File: src/rtl/gps_rmc_parser.sv
// gps_rmc_parser: NMEA RMC byte-stream parser. Extracts the latitude and
// longitude minute fields (mm.mmm -> mmmmm) and publishes them with a
// one-cycle data_en pulse once a fixed, checksum-correct sentence ends.
// Rejected RMC sentences (checksum or format error) give a parse_err pulse.
//
// Handshake: a byte is consumed on every clk edge where rx_valid=1; there is
// no backpressure, so strobes on consecutive cycles are all taken.
module gps_rmc_parser (
    input  logic        clk,
    input  logic        rst,
    input  logic [7:0]  rx_data,
    input  logic        rx_valid,
    output logic [16:0] wei_num,
    output logic [16:0] jing_num,
    output logic        data_en,
    output logic        parse_err
);

    typedef enum logic [2:0] {
        S_IDLE  = 3'd0,
        S_HDR   = 3'd1,
        S_FIELD = 3'd2,
        S_CK1   = 3'd3,
        S_CK2   = 3'd4
    } state_t;

    state_t      state_q;
    logic [2:0]  hdr_cnt_q;     // header characters captured so far (0..5)
    logic [7:0]  csum_q;        // running XOR of bytes between '$' and '*'
    logic [3:0]  fld_idx_q;     // current field index, saturates at 15
    logic        fld_first_q;   // next FIELD byte is the first of its field
    logic        fix_ok_q;
    logic [3:0]  ck_hi_q;       // first received checksum nibble

    // Coordinate accumulators: index 0 = latitude (field 3), 1 = longitude (field 5)
    logic [3:0]  tens_q  [2];
    logic [3:0]  units_q [2];
    logic [9:0]  frac_q  [2];
    logic [1:0]  fcnt_q  [2];   // fraction digits consumed, stops at 3
    logic        dot_q   [2];
    logic        int_q   [2];   // at least one integer digit seen
    logic        bad_q   [2];   // illegal character seen

    logic [16:0] wei_q;
    logic [16:0] jing_q;
    logic        data_en_q;
    logic        parse_err_q;

    // Byte classification and field-value arithmetic
    logic        is_digit;
    logic        is_hex;
    logic        is_crlf;
    logic [3:0]  hex_val;
    logic [7:0]  hdr_exp;
    logic        csel;
    logic        in_coord;
    logic [9:0]  frac_term;
    logic        ck_match;
    logic [1:0]  coord_ok;
    logic [16:0] coord_val [2];

    assign wei_num   = wei_q;
    assign jing_num  = jing_q;
    assign data_en   = data_en_q;
    assign parse_err = parse_err_q;

    // Decode the incoming byte and form the end-of-sentence coordinate values
    always_comb begin
        is_digit = (rx_data >= 8'h30) && (rx_data <= 8'h39);
        is_crlf  = (rx_data == 8'h0D) || (rx_data == 8'h0A);
        is_hex   = is_digit;
        hex_val  = rx_data[3:0];
        if (((rx_data >= 8'h41) && (rx_data <= 8'h46)) ||
            ((rx_data >= 8'h61) && (rx_data <= 8'h66))) begin
            is_hex  = 1'b1;
            hex_val = rx_data[3:0] + 4'd9;
        end
        // Talker characters (positions 1-2) are free; positions 3-5 must be "RMC"
        case (hdr_cnt_q)
            3'd2:    hdr_exp = 8'h52;
            3'd3:    hdr_exp = 8'h4D;
            3'd4:    hdr_exp = 8'h43;
            default: hdr_exp = rx_data;
        endcase
        csel     = (fld_idx_q == 4'd5);
        in_coord = (fld_idx_q == 4'd3) || (fld_idx_q == 4'd5);
        case (fcnt_q[csel])
            2'd0:    frac_term = 10'(rx_data[3:0]) * 10'd100;
            2'd1:    frac_term = 10'(rx_data[3:0]) * 10'd10;
            default: frac_term = 10'(rx_data[3:0]);
        endcase
        ck_match     = ({ck_hi_q, hex_val} == csum_q);
        coord_ok[0]  = dot_q[0] && int_q[0] && !bad_q[0];
        coord_ok[1]  = dot_q[1] && int_q[1] && !bad_q[1];
        coord_val[0] = 17'(tens_q[0]) * 17'd10000 + 17'(units_q[0]) * 17'd1000 + 17'(frac_q[0]);
        coord_val[1] = 17'(tens_q[1]) * 17'd10000 + 17'(units_q[1]) * 17'd1000 + 17'(frac_q[1]);
    end

    // Sentence FSM, field accumulators and registered outputs
    always_ff @(posedge clk or posedge rst) begin
        if (rst) begin
            state_q     <= S_IDLE;
            hdr_cnt_q   <= 3'd0;
            csum_q      <= 8'd0;
            fld_idx_q   <= 4'd0;
            fld_first_q <= 1'b0;
            fix_ok_q    <= 1'b0;
            ck_hi_q     <= 4'd0;
            tens_q[0]   <= 4'd0;  tens_q[1]  <= 4'd0;
            units_q[0]  <= 4'd0;  units_q[1] <= 4'd0;
            frac_q[0]   <= 10'd0; frac_q[1]  <= 10'd0;
            fcnt_q[0]   <= 2'd0;  fcnt_q[1]  <= 2'd0;
            dot_q[0]    <= 1'b0;  dot_q[1]   <= 1'b0;
            int_q[0]    <= 1'b0;  int_q[1]   <= 1'b0;
            bad_q[0]    <= 1'b0;  bad_q[1]   <= 1'b0;
            wei_q       <= 17'd0;
            jing_q      <= 17'd0;
            data_en_q   <= 1'b0;
            parse_err_q <= 1'b0;
        end else begin
            data_en_q   <= 1'b0;
            parse_err_q <= 1'b0;
            if (rx_valid) begin
                if (rx_data == 8'h24) begin
                    // '$' restarts from any state. Each field index is entered at
                    // most once per sentence, so clearing the accumulators here
                    // also clears them at the start of their field.
                    state_q     <= S_HDR;
                    hdr_cnt_q   <= 3'd0;
                    csum_q      <= 8'd0;
                    fld_idx_q   <= 4'd0;
                    fld_first_q <= 1'b0;
                    fix_ok_q    <= 1'b0;
                    ck_hi_q     <= 4'd0;
                    tens_q[0]   <= 4'd0;  tens_q[1]  <= 4'd0;
                    units_q[0]  <= 4'd0;  units_q[1] <= 4'd0;
                    frac_q[0]   <= 10'd0; frac_q[1]  <= 10'd0;
                    fcnt_q[0]   <= 2'd0;  fcnt_q[1]  <= 2'd0;
                    dot_q[0]    <= 1'b0;  dot_q[1]   <= 1'b0;
                    int_q[0]    <= 1'b0;  int_q[1]   <= 1'b0;
                    bad_q[0]    <= 1'b0;  bad_q[1]   <= 1'b0;
                end else begin
                    case (state_q)
                        S_HDR: begin
                            if (is_crlf) begin
                                // Only a complete RMC header makes the abort an error
                                state_q     <= S_IDLE;
                                parse_err_q <= (hdr_cnt_q == 3'd5);
                            end else if (hdr_cnt_q == 3'd5) begin
                                if (rx_data == 8'h2C) begin
                                    state_q     <= S_FIELD;
                                    csum_q      <= csum_q ^ rx_data;
                                    fld_idx_q   <= 4'd1;
                                    fld_first_q <= 1'b1;
                                end else begin
                                    state_q     <= S_IDLE;
                                    parse_err_q <= 1'b1;
                                end
                            end else begin
                                csum_q    <= csum_q ^ rx_data;
                                hdr_cnt_q <= hdr_cnt_q + 3'd1;
                                if (rx_data != hdr_exp) begin
                                    state_q <= S_IDLE;
                                end
                            end
                        end
                        S_FIELD: begin
                            if (is_crlf) begin
                                state_q     <= S_IDLE;
                                parse_err_q <= 1'b1;
                            end else if (rx_data == 8'h2A) begin
                                state_q <= S_CK1;
                            end else begin
                                csum_q <= csum_q ^ rx_data;
                                if (rx_data == 8'h2C) begin
                                    fld_first_q <= 1'b1;
                                    if (fld_idx_q != 4'd15) begin
                                        fld_idx_q <= fld_idx_q + 4'd1;
                                    end
                                end else begin
                                    fld_first_q <= 1'b0;
                                    // Status is good only when the field is exactly "A"
                                    if (fld_idx_q == 4'd2) begin
                                        fix_ok_q <= fld_first_q && (rx_data == 8'h41);
                                    end
                                    if (in_coord) begin
                                        if (is_digit) begin
                                            if (!dot_q[csel]) begin
                                                tens_q[csel]  <= units_q[csel];
                                                units_q[csel] <= rx_data[3:0];
                                                int_q[csel]   <= 1'b1;
                                            end else if (fcnt_q[csel] != 2'd3) begin
                                                frac_q[csel] <= frac_q[csel] + frac_term;
                                                fcnt_q[csel] <= fcnt_q[csel] + 2'd1;
                                            end
                                        end else if (rx_data == 8'h2E) begin
                                            dot_q[csel] <= 1'b1;
                                        end else begin
                                            bad_q[csel] <= 1'b1;
                                        end
                                    end
                                end
                            end
                        end
                        S_CK1: begin
                            if (is_hex && !is_crlf) begin
                                ck_hi_q <= hex_val;
                                state_q <= S_CK2;
                            end else begin
                                state_q     <= S_IDLE;
                                parse_err_q <= 1'b1;
                            end
                        end
                        S_CK2: begin
                            state_q <= S_IDLE;
                            if (!is_hex || is_crlf || !ck_match) begin
                                parse_err_q <= 1'b1;
                            end else if (fix_ok_q) begin
                                // A matching sentence without a fix is dropped silently
                                if (coord_ok[0] && coord_ok[1]) begin
                                    wei_q     <= coord_val[0];
                                    jing_q    <= coord_val[1];
                                    data_en_q <= 1'b1;
                                end else begin
                                    parse_err_q <= 1'b1;
                                end
                            end
                        end
                        default: ;
                    endcase
                end
            end
        end
    end

endmodule

File: config.mk
export PLATFORM = ihp-sg13g2
export DESIGN_NAME = gps_rmc_parser
export DESIGN_NICKNAME = d
export VERILOG_FILES = /design/src/rtl/gps_rmc_parser.sv
export SDC_FILE = /design/constraint.sdc
export NUM_CORES = 1
export LEC_CHECK = 0
export BUFFER_PORTS_ARGS = -buffer_cell sg13g2_buf_1
export CAP_MARGIN = 40
export CORE_MARGIN = 20
export CORE_UTILIZATION = 45
export CTS_BUF_LIST = sg13g2_buf_16
export DETAILED_ROUTE_END_ITERATION = 8
export HOLD_SLACK_MARGIN = 0.05
export PLACE_DENSITY = 0.68
export SYNTH_ARGS = -nofsm -noshare
export SYNTH_HDL_FRONTEND = slang
export SYNTH_SLANG_ARGS = --single-unit
File: constraint.sdc
create_clock -name clk -period 4.3 [get_ports clk]
set_input_delay 0.86 -clock clk [delete_from_list [all_inputs] [get_ports clk]]
set_output_delay 0.86 -clock clk [all_outputs]
set_load 0.01 [all_outputs]
==> flow_summary_export.csv, run 1 <==
group,metric,value,unit
outcome,status,"finished, violations left",
outcome,violations,"fanout limit",
synthesis,synth_common_cells,"o21ai_1, nand2_1, nor2_1",
placement,gp_congestion,0.474,
cts,clk_pin_slew,0.03,ns
timing,fin_crit,3.11,ns
pwr,power-per-cell-area,152,mW/mm²
placement,place_hpwl,25800,µm
cts,cts_resized,0,
timing,max_clock_freq,321,MHz
cts,hold_buffers,0,
synthesis,synth_cell_types,37,
synthesis,netlist_top_cells_area,"dfrbpq_1, o21ai_1, xnor2_1, nand2_1, nor2_1",
die,core_area,0.0351,mm²
global_route,antenna_found_initial,0,
cells_and_area,drive_gt1_share,2.25,%
pwr,leakage,1190,nW
worst_setup_path,crit_type,"input port to register",
synthesis,synth-seq-cells,106,
timing,whs,0.280,ns
synthesis,syn_inst,1246,
synthesis,yosysWarnings,1,
global_route,grt-ovfl-total,0,
synthesis,synth.most_common_cell,"o21ai_1",
cells_and_area,fillers,2175,
cts,cts_setup_buffers,0,
pwr,netSwitchingFraction,19.0,%
die,floorplan.initialDensity,46.1,%
timing,drv_fanout,1,
hold_path,hold_path.class,"register to register",
pwr,p_sw,0.492,mW
cts,tritoncts,"done",
cells_and_area,syn_to_final_growth,4.84,%
die,rows,49,
pwr,power_frac_seq,56.1,%
detailed_routing,drc,0,
detailed_routing,drt-total-wl,32600,µm
detailed_routing,drt_iter0_drc,491,
timing,slew_violations,0,
worst_setup_path,critPathMaxFanout,8,
timing,setup_viol,0,
detailed_routing,routed_via_density,6.59,
timing,rsz0062_at_grt,"no",
synthesis,synth_top_cell_by_area,"dfrbpq_1",
die,dieWidth,230,µm
detailed_routing,maxUsedRoutingLayer,"Metal4",
hold_path,min_path_cells,2,
detailed_routing,metal2_length,16200,µm
timing,tightest_slew,0.474,ns
worst_setup_path,reg2reg_depth,12,
worst_setup_path,cp.arrival,3.21,ns
global_route,track_usage,8.25,%
cells_and_area,finalNetCount,1298,
cts,cts-root-buf,"buf_16",
die,io_pins,47,
cts,insertion_delay,0.22,ns
worst_setup_path,crit_required,4.40,ns
timing,finalCritPeriodShare,72.4,%
synthesis,postSynthAreaPerCell,13.0,µm²
detailed_routing,ant_nets,0,
timing,slew_headroom,81.1,%
detailed_routing,drt_first_pass_iters,5,
timing,fin_skew,0.0109,ns
die,tap_cells,0,
job,maxCapViolations,0,
detailed_routing,wl_metal4,819,µm
pwr,p_int,2.09,mW
detailed_routing,routedWlPerCell,25.3,µm
pwr,combPwrFrac,10.0,%
synthesis,synth_ff_type,"dfrbpq_1",
synthesis,netlist.area_leader.share,32.0,%
worst_setup_path,start_kind,"input port",
die,die_area,0.0528,mm²
pwr,ir_drop,8.77,mV
placement,port_buffers,46,
synthesis,synth_area,0.0162,mm²
cts,cts_made_buffers,17,
synthesis,syn_nets,1257,
cts,clkSinkCount,106,
timing,hold_viol_final,0,
timing,finalSetupTns,0,ns
cells_and_area,num_antenna_cells,0,
detailed_routing,dr_wl_metal3,15600,µm
cts,cts_buffer_depth,2,
global_route,grt_max_degree,17,
global_route,grt_first_pass_wirelength,52100,µm
die,die_h,230,µm
detailed_routing,via_count,8510,
global_route,grt_pass1_vias,8367,
pwr,clock_power_share,33.9,%
synthesis,synth-seq-area-share,32.0,%
worst_setup_path,worst_setup_path_end_kind,"register",
cts,cts_max_level,4,
==> cells in the final DEF (no fill, tap or decap), drive strengths merged <==
| cell type | n |
|---|---|
| xor2 | 34 |
| or3 | 5 |
| inv | 61 |
| a21oi | 84 |
| a221oi | 21 |
| nand3 | 37 |
| xnor2 | 72 |
| o21ai | 145 |
| nand2 | 134 |
| nand4 | 23 |
| nor3 | 42 |
| and4 | 8 |
| nor2b | 30 |
| a21o | 39 |
| buf | 153 |
| and3 | 11 |
| nand3b | 9 |
| nor4 | 10 |
| dfrbpq | 106 |
| or4 | 2 |
| or2 | 24 |
| mux2 | 20 |
| nor2 | 122 |
| a22oi | 40 |
| and2 | 28 |
| nand2b | 31 |
==> flip-flops by register name (all words and copies together), names as in the netlist, 8 cells and up <==
signal    cells
frac_q       20
wei_num      17
csum_q        8
units_q       8
jing_num     17
tens_q        8
==> stage by stage <==
step | total power [mW] | setup WS (ns) | instance area, µm² | utilization [%] | instances
floorplan | 1.66 | 1.41 | 16200 | - | 1246
global placement | 1.71 | 1.05 | 16200 | 46.1 | 1268
detailed placement | 1.71 | 1.02 | 16200 | 46.1 | 1268
CTS | 2.60 | 1.27 | 17000 | 48.4 | 1291
global route | 2.67 | 1.01 | 17000 | 48.4 | 1291
finish | 2.59 | 1.19 | 17000 | 48.4 | 1291
==> worst max-delay path: stages <==
cell	delay [ns]
buf_1	0.14
nor2_2	0.16
nand4_1	0.35
nor2_2	0.22
a21o_1	0.17
nand4_1	0.26
or2_1	0.23
nand2b_1	0.16
o21ai_1	0.09
o21ai_1	0.20
buf_1	0.20
a22oi_1	0.12
inv_1	0.04
==> power by group through the flow <==
stage | sequential [mW] | combinational [mW] | clock (mW)
2_1_floorplan | 1.45 | 0.215 | 0
3_3_place_gp | 1.46 | 0.251 | 0
3_5_place_dp | 1.46 | 0.253 | 0
4_1_cts | 1.45 | 0.255 | 0.890
5_1_grt | 1.46 | 0.290 | 0.926
6_report | 1.45 | 0.259 | 0.878
==> final cells by class <==
cell class	count	area (µm²)	share of cell area, %
clock buffer	17	771	4.54
inverter	55	301	1.77
clock inverter	6	32.7	0.192
sequential	106	5190	30.6
multi-input combinational	971	9700	57.1
timing repair buffer	136	987	5.81
==> cell families after synthesis <==
logic type                Yosys count  synth area share (%)
and+or+nand+nor                   516                  27.6
DFF                               106                  32.0
AOI/OAI and AO/OA                 329                  20.5
buffers and inverters             169                  8.07
xor gates and xnor gates          106                  9.50
muxes                              20                  2.24
==> per-layer routing <==
layer	vias up	global-route usage, %
Metal1	4409	-
Metal5	-	0
Metal4	0	0
Metal2	3933	19.4
Metal3	168	14.1
==> path summary, 6_finish.rpt <==
path | startpoint | slack (ns) | endpoint
max | rx_data[0] | 1.19 | frac_q[1]
min | wei_num[3] | 0.28 | wei_num[3]
max reg2reg | units_q[5] | 1.67 | wei_num[15]
min reg2reg | wei_num[3] | 0.28 | wei_num[3]
max in group asynchronous | rst | 2.32 | jing_num[16]
min in group asynchronous | rst | 1.06 | bad_q[1]
Power figures use the tool's default switching activity.
==> run 2: changes to the inputs <==
Settings changed: ABC_AREA from default to 1, PLACE_DENSITY 0.68 to 0.71.
Clock period 4.3 ns to 2.85 ns, I/O delays scaled along.
==> run 2 against run 1 <==
  * Critical path depth up 6
  * Register-to-register slack worse by 1.3 ns
  * Hold slack better by 0.0011 ns
  * Clock skew down 0.0020 ns
  * Highest routed layer is now Metal5
  * Total power up 63%
  * Worst setup slack worse by 0.84 ns
  * The flow still finishes with violations (fanout limit)
  * Sequential power up 59%
  * Largest cell class unchanged
==> flow_summary_export.csv, run 2 <==
group,metric,value,unit
outcome,status,"finished, violations left",
outcome,violations,"fanout limit",
pwr,combPwrFrac,14.4,%
detailed_routing,ant_nets,0,
detailed_routing,drt_iter0_drc,309,
die,floorplan.initialDensity,46.2,%
cts,cts_max_level,4,
detailed_routing,drt_first_pass_iters,5,
timing,setup_viol,0,
placement,place_hpwl,19800,µm
timing,slew_headroom,84.2,%
die,die_area,0.0459,mm²
cells_and_area,finalNetCount,1122,
synthesis,syn_nets,1037,
cts,hold_buffers,0,
pwr,power_frac_seq,54.6,%
timing,max_clock_freq,400,MHz
pwr,netSwitchingFraction,21.2,%
cts,cts_setup_buffers,0,
synthesis,synth_top_cell_by_area,"dfrbpq_1",
die,rows,45,
detailed_routing,drc,0,
timing,finalSetupTns,0,ns
synthesis,postSynthAreaPerCell,13.3,µm²
synthesis,yosysWarnings,1,
placement,gp_congestion,0.491,
cts,clkSinkCount,106,
timing,fin_skew,0.00891,ns
pwr,p_int,3.31,mW
die,core_area,0.0296,mm²
synthesis,synth-seq-cells,106,
cts,insertion_delay,0.22,ns
synthesis,synth_ff_type,"dfrbpq_1",
cts,cts-root-buf,"buf_16",
die,tap_cells,0,
global_route,track_usage,7.37,%
detailed_routing,via_count,6650,
detailed_routing,routedWlPerCell,22.1,µm
timing,finalCritPeriodShare,87.8,%
cells_and_area,drive_gt1_share,8.16,%
worst_setup_path,crit_type,"input port to register",
timing,hold_viol_final,0,
placement,dp_worst_setup_slack,0.165,ns
cells_and_area,layout_common_cells,"nand2_1, o21ai_1, inv_1, dfrbpq_1, buf_1",
global_route,antenna_found_initial,0,
detailed_routing,drt-total-wl,24600,µm
pwr,p_sw,0.893,mW
synthesis,synth_common_cells,"nand2_1, o21ai_1, dfrbpq_1",
global_route,grt_max_degree,17,
global_route,grt_pass1_vias,6798,
cells_and_area,largest-register,"frac_q",
synthesis,netlist_top_cells_area,"dfrbpq_1, nand2_1, o21ai_1, xnor2_1, inv_1",
worst_setup_path,crit_required,2.93,ns
cts,cts_buffer_depth,2,
worst_setup_path,cp.arrival,2.58,ns
die,io_pins,47,
placement,dp.cells,1092,
job,maxCapViolations,0,
placement,port_buffers,46,
detailed_routing,routed_via_density,5.96,
synthesis,synth_cell_types,36,
cells_and_area,largest_register_ffs,20,
worst_setup_path,reg2reg_depth,26,
worst_setup_path,worst_setup_path_end_kind,"register",
synthesis,syn_inst,1026,
pwr,power-per-cell-area,286,mW/mm²
timing,worst_slack,0.347,ns
timing,drv_fanout,1,
cts,cts_resized,0,
timing,tightest_slew,0.396,ns
die,dieWidth,214,µm
synthesis,synth_area,0.0136,mm²
pwr,leakage,988,nW
die,die_h,214,µm
cells_and_area,fillers,1779,
synthesis,synth-seq-area-share,38.0,%
cells_and_area,regArea,0.00519,mm²
synthesis,netlist.area_leader.share,38.0,%
pwr,ir_drop,4.77,mV
pwr,fin_total_pwr,4.21,mW
cells_and_area,syn_to_final_growth,7.95,%
timing,fin_crit,2.50,ns
hold_path,hold_path.class,"register to register",
cts,tritoncts,"done",
global_route,grt-ovfl-total,0,
cts,cts_made_buffers,17,
pwr,clock_power_share,31.0,%
worst_setup_path,start_kind,"input port",
cells_and_area,multi_input_area,0.00724,mm²
cells_and_area,layout_commonest_cell,"nand2_1",
cells_and_area,instances_no_fill,1115,
timing,slew_violations,0,
worst_setup_path,critPathMaxFanout,8,
global_route,grt_first_pass_wirelength,39800,µm
cts,clk_pin_slew,0.03,ns
synthesis,synth.most_common_cell,"nand2_1",
timing,rsz0062_at_grt,"no",
hold_path,min_path_cells,2,
cells_and_area,num_antenna_cells,0,
run 2: routing by layer:
| metal | track usage [%] | vias up | wire length [µm] |
|---|---|---|---|
| Metal1 | - | 3544 | - |
| Metal3 | 12.7 | 133 | 11600 |
| Metal5 | 0 | - | 52 |
| Metal4 | 0 | 6 | 702 |
| Metal2 | 17.3 | 2967 | 12200 |
run 2: layout make-up:
| class | count | area share, % |
|---|---|---|
| multi-input combinational | 761 | 49.2 |
| clock buffer | 17 | 5.23 |
| timing repair buffer | 108 | 5.39 |
| sequential | 106 | 35.2 |
| clock inverter | 6 | 0.222 |
| inverter | 117 | 4.75 |
run 2: through the flow:
stage | instance area [µm²] | hold slack, ns | utilization (%)
2_1_floorplan | 13600 | 0.262 | -
3_3_place_gp | 13900 | 0.273 | 47.1
3_5_place_dp | 13900 | 0.277 | 47.1
4_1_cts | 14700 | 0.285 | 49.9
5_1_grt | 14700 | 0.299 | 49.9
6_report | 14700 | 0.281 | 49.9
run 2: power groups by stage:
stage	Sequential, mW	Clock, mW	Combinational (mW)
3_3_place_gp	2.31	0	0.584
6_report	2.30	1.30	0.605
2_1_floorplan	2.29	0	0.482
3_5_place_dp	2.32	0	0.594
5_1_grt	2.31	1.38	0.691
4_1_cts	2.30	1.33	0.598
run 2: critical path, cell delays in order:
cell and delay [ns]:
buf_1 0.12, inv_4 0.04, nand3_1 0.12, nor2_2 0.08
inv_2 0.05, nor3_2 0.11, nor2b_2 0.20, inv_8 0.04
nand3_1 0.05, nand2_2 0.07, inv_2 0.04, nand2_2 0.06
a221oi_1 0.19, nand2_2 0.13, nor3_2 0.12, nand2b_1 0.15
nand2_1 0.13, buf_1 0.18, o21ai_1 0.13
run 2: path summary, 6_finish.rpt:
| path | from | end | slack [ns] |
|---|---|---|---|
| max in group asynchronous | rst | fcnt_q[0] | 1.41 |
| hold / removal | csum_q[2] | csum_q[2] | 0.28 |
| hold reg to reg | csum_q[2] | csum_q[2] | 0.28 |
| setup reg to reg | fld_idx_q[0] | frac_q[19] | 0.35 |
| setup / recovery | rx_data[7] | frac_q[8] | 0.35 |
| min in group asynchronous | rst | jing_num[16] | 0.75 |
run 2: kinds of logic after synthesis:
family	share of synthesized area, %
flops	38.0
xor+xnor	11.4
buf+inv	8.89
simple gates	27.6
mux	0.665
compound gates	13.4
==> run 3: changes to the inputs <==
Settings changed: GPL_TIMING_DRIVEN from default to 0, PLACE_DENSITY 0.71 to 0.69.
Clock period 2.85 ns to 2.7 ns, I/O delays scaled along.
==> run 3 against run 2 <==
  * The run still ends with fanout limit unresolved
  * Hold slack better by 0.0021 ns
  * Combinational power grew 9.6%
  * Clock power is 6% higher
  * Via count is 3.2% higher
  * Worst setup slack worse by 0.19 ns
  * Sequential power is 5% higher
  * Global-route usage is 0.47 points higher
  * Core utilization up 1.9 points
  * First-iteration DRC count fell by 0.32%
  * Register-to-register slack worse by 0.11 ns
  * Die area stayed put
==> flow_summary_export.csv, run 3 (synthesized netlist as in run 2, its figures left out) <==
group,metric,value,unit
outcome,status,"finished, violations left",
outcome,violations,"fanout limit",
cts,tritoncts,"done",
timing,slew_violations,0,
placement,dp_worst_setup_slack,-0.637,ns
cts,cts_buffer_depth,2,
detailed_routing,via_count,6866,
worst_setup_path,worst_setup_path_end_kind,"register",
cts,cts-root-buf,"buf_16",
timing,tightest_slew,0.367,ns
global_route,grt_first_pass_wirelength,41700,µm
worst_setup_path,cp_slowest_cell,"a221oi_1",
worst_setup_path,critPathMaxFanout,8,
die,die_h,214,µm
timing,setup_viol,0,
detailed_routing,routedWlPerCell,23.2,µm
placement,gp_congestion,0.479,
global_route,track_usage,7.84,%
pwr,leakage,966,nW
detailed_routing,drt-total-wl,26600,µm
die,core_area,0.0296,mm²
cells_and_area,finalNetCount,1157,
cts,clkSinkCount,106,
cells_and_area,largest-register,"frac_q",
cts,hold_buffers,0,
die,rows,45,
cells_and_area,layout_common_cells,"nand2_1, o21ai_1, inv_1, buf_1, dfrbpq_1",
timing,hold_viol_final,0,
detailed_routing,routed_via_density,5.97,
detailed_routing,ant_nets,0,
die,tap_cells,0,
cells_and_area,num_antenna_cells,0,
pwr,power-per-cell-area,291,mW/mm²
job,maxCapViolations,0,
hold_path,hold_path.class,"register to register",
die,die_area,0.0459,mm²
global_route,grt_max_degree,17,
cts,cts_max_level,4,
global_route,grt-ovfl-total,0,
timing,fin_crit,2.54,ns
cells_and_area,drive_gt1_share,11.0,%
worst_setup_path,start_kind,"input port",
timing,drv_fanout,1,
cells_and_area,post-route-util,51.7,%
timing,max_clock_freq,393,MHz
worst_setup_path,critPathTopFamily,"buffers and inverters",
worst_setup_path,cp.arrival,2.63,ns
detailed_routing,drt_first_pass_iters,4,
timing,finalCritPeriodShare,94.2,%
placement,place_hpwl,21300,µm
global_route,antenna_found_initial,0,
timing,finalSetupTns,0,ns
cts,insertion_delay,0.23,ns
timing,fin_skew,0.0177,ns
placement,port_buffers,41,
worst_setup_path,crit_buf_inv,11,
cts,cts_made_buffers,17,
worst_setup_path,crit_required,2.78,ns
global_route,grt_pass1_vias,6846,
detailed_routing,drc,0,
timing,slew_headroom,85.4,%
cells_and_area,syn_to_final_growth,12.0,%
cells_and_area,largest_register_ffs,20,
worst_setup_path,crit_type,"input port to register",
die,dieWidth,214,µm
worst_setup_path,max_stage_delay,0.16,ns
timing,worst_slack,0.158,ns
pwr,ir_drop,5.37,mV
detailed_routing,drt_iter0_drc,308,
die,floorplan.initialDensity,46.2,%
die,io_pins,47,
cts,clk_pin_slew,0.03,ns
cells_and_area,layout_commonest_cell,"nand2_1",
[run 3: final cells by class]
class / instances / area (µm²)
fillers: 1752 / 14300
multi-input cells: 761 / 7280
flip-flops and latches: 106 / 5190
repair buffers: 101 / 793
clock buffers: 17 / 771
inverters: 117 / 700
plain buffers: 42 / 521
clock inverters: 6 / 32.7
[run 3: path summary, 6_finish.rpt]
check,from,depth (start not counted),to,slack (ns)
worst min register to register,csum_q[2],2,csum_q[2],0.28
worst max register to register,tens_q[0],28,jing_num[16],0.24
max in group asynchronous,rst,6,ck_hi_q[3],1.32
worst max-delay path,rx_data[3],25,frac_q[17],0.16
worst min-delay path,csum_q[2],2,csum_q[2],0.28
min in group asynchronous,rst,3,tens_q[3],0.77
[run 3: what timing repair did]
action / CTS / global route
endpoints found under the setup margin: 47 / 61
pin swaps: 0 / 5
gates resized for setup: 7 / 14
setup buffers: 1 / 10
[run 3: layer usage]
layer   track usage (%)  wire length [µm]  vias up
Metal1                -                 -     3621
Metal2             18.5             13500     3091
Metal3             13.2             12300      154
Metal4            0.146               928        0
Metal5                0                 0        -
[run 3: worst register-to-register path, delay by kind of cell (launching register included)]
family / cells / stage delay (ns)
DFF: 1 / 0.18
AOI/OAI and AO/OA: 2 / 0.29
buffers and inverters: 2 / 0.31
and+or+nand+nor: 24 / 1.57
[run 3: report_power, final]
group / total (mW) / internal, mW / switching [mW]
Sequential: 2.41 / 2.34 / 0.0738
Clock: 1.38 / 0.915 / 0.460
Combinational: 0.663 / 0.258 / 0.405
Total: 4.45 / 3.51 / 0.939
[run 3: through the flow]
step | power [mW] | hold WS, ns | instances | cell area (µm²)
floorplan | 2.93 | 0.262 | 1026 | 13600
global placement | 3.05 | 0.275 | 1067 | 13900
detailed placement | 3.07 | 0.279 | 1116 | 14300
CTS | 4.46 | 0.286 | 1140 | 15100
global route | 4.62 | 0.296 | 1150 | 15300
finish | 4.45 | 0.283 | 1150 | 15300
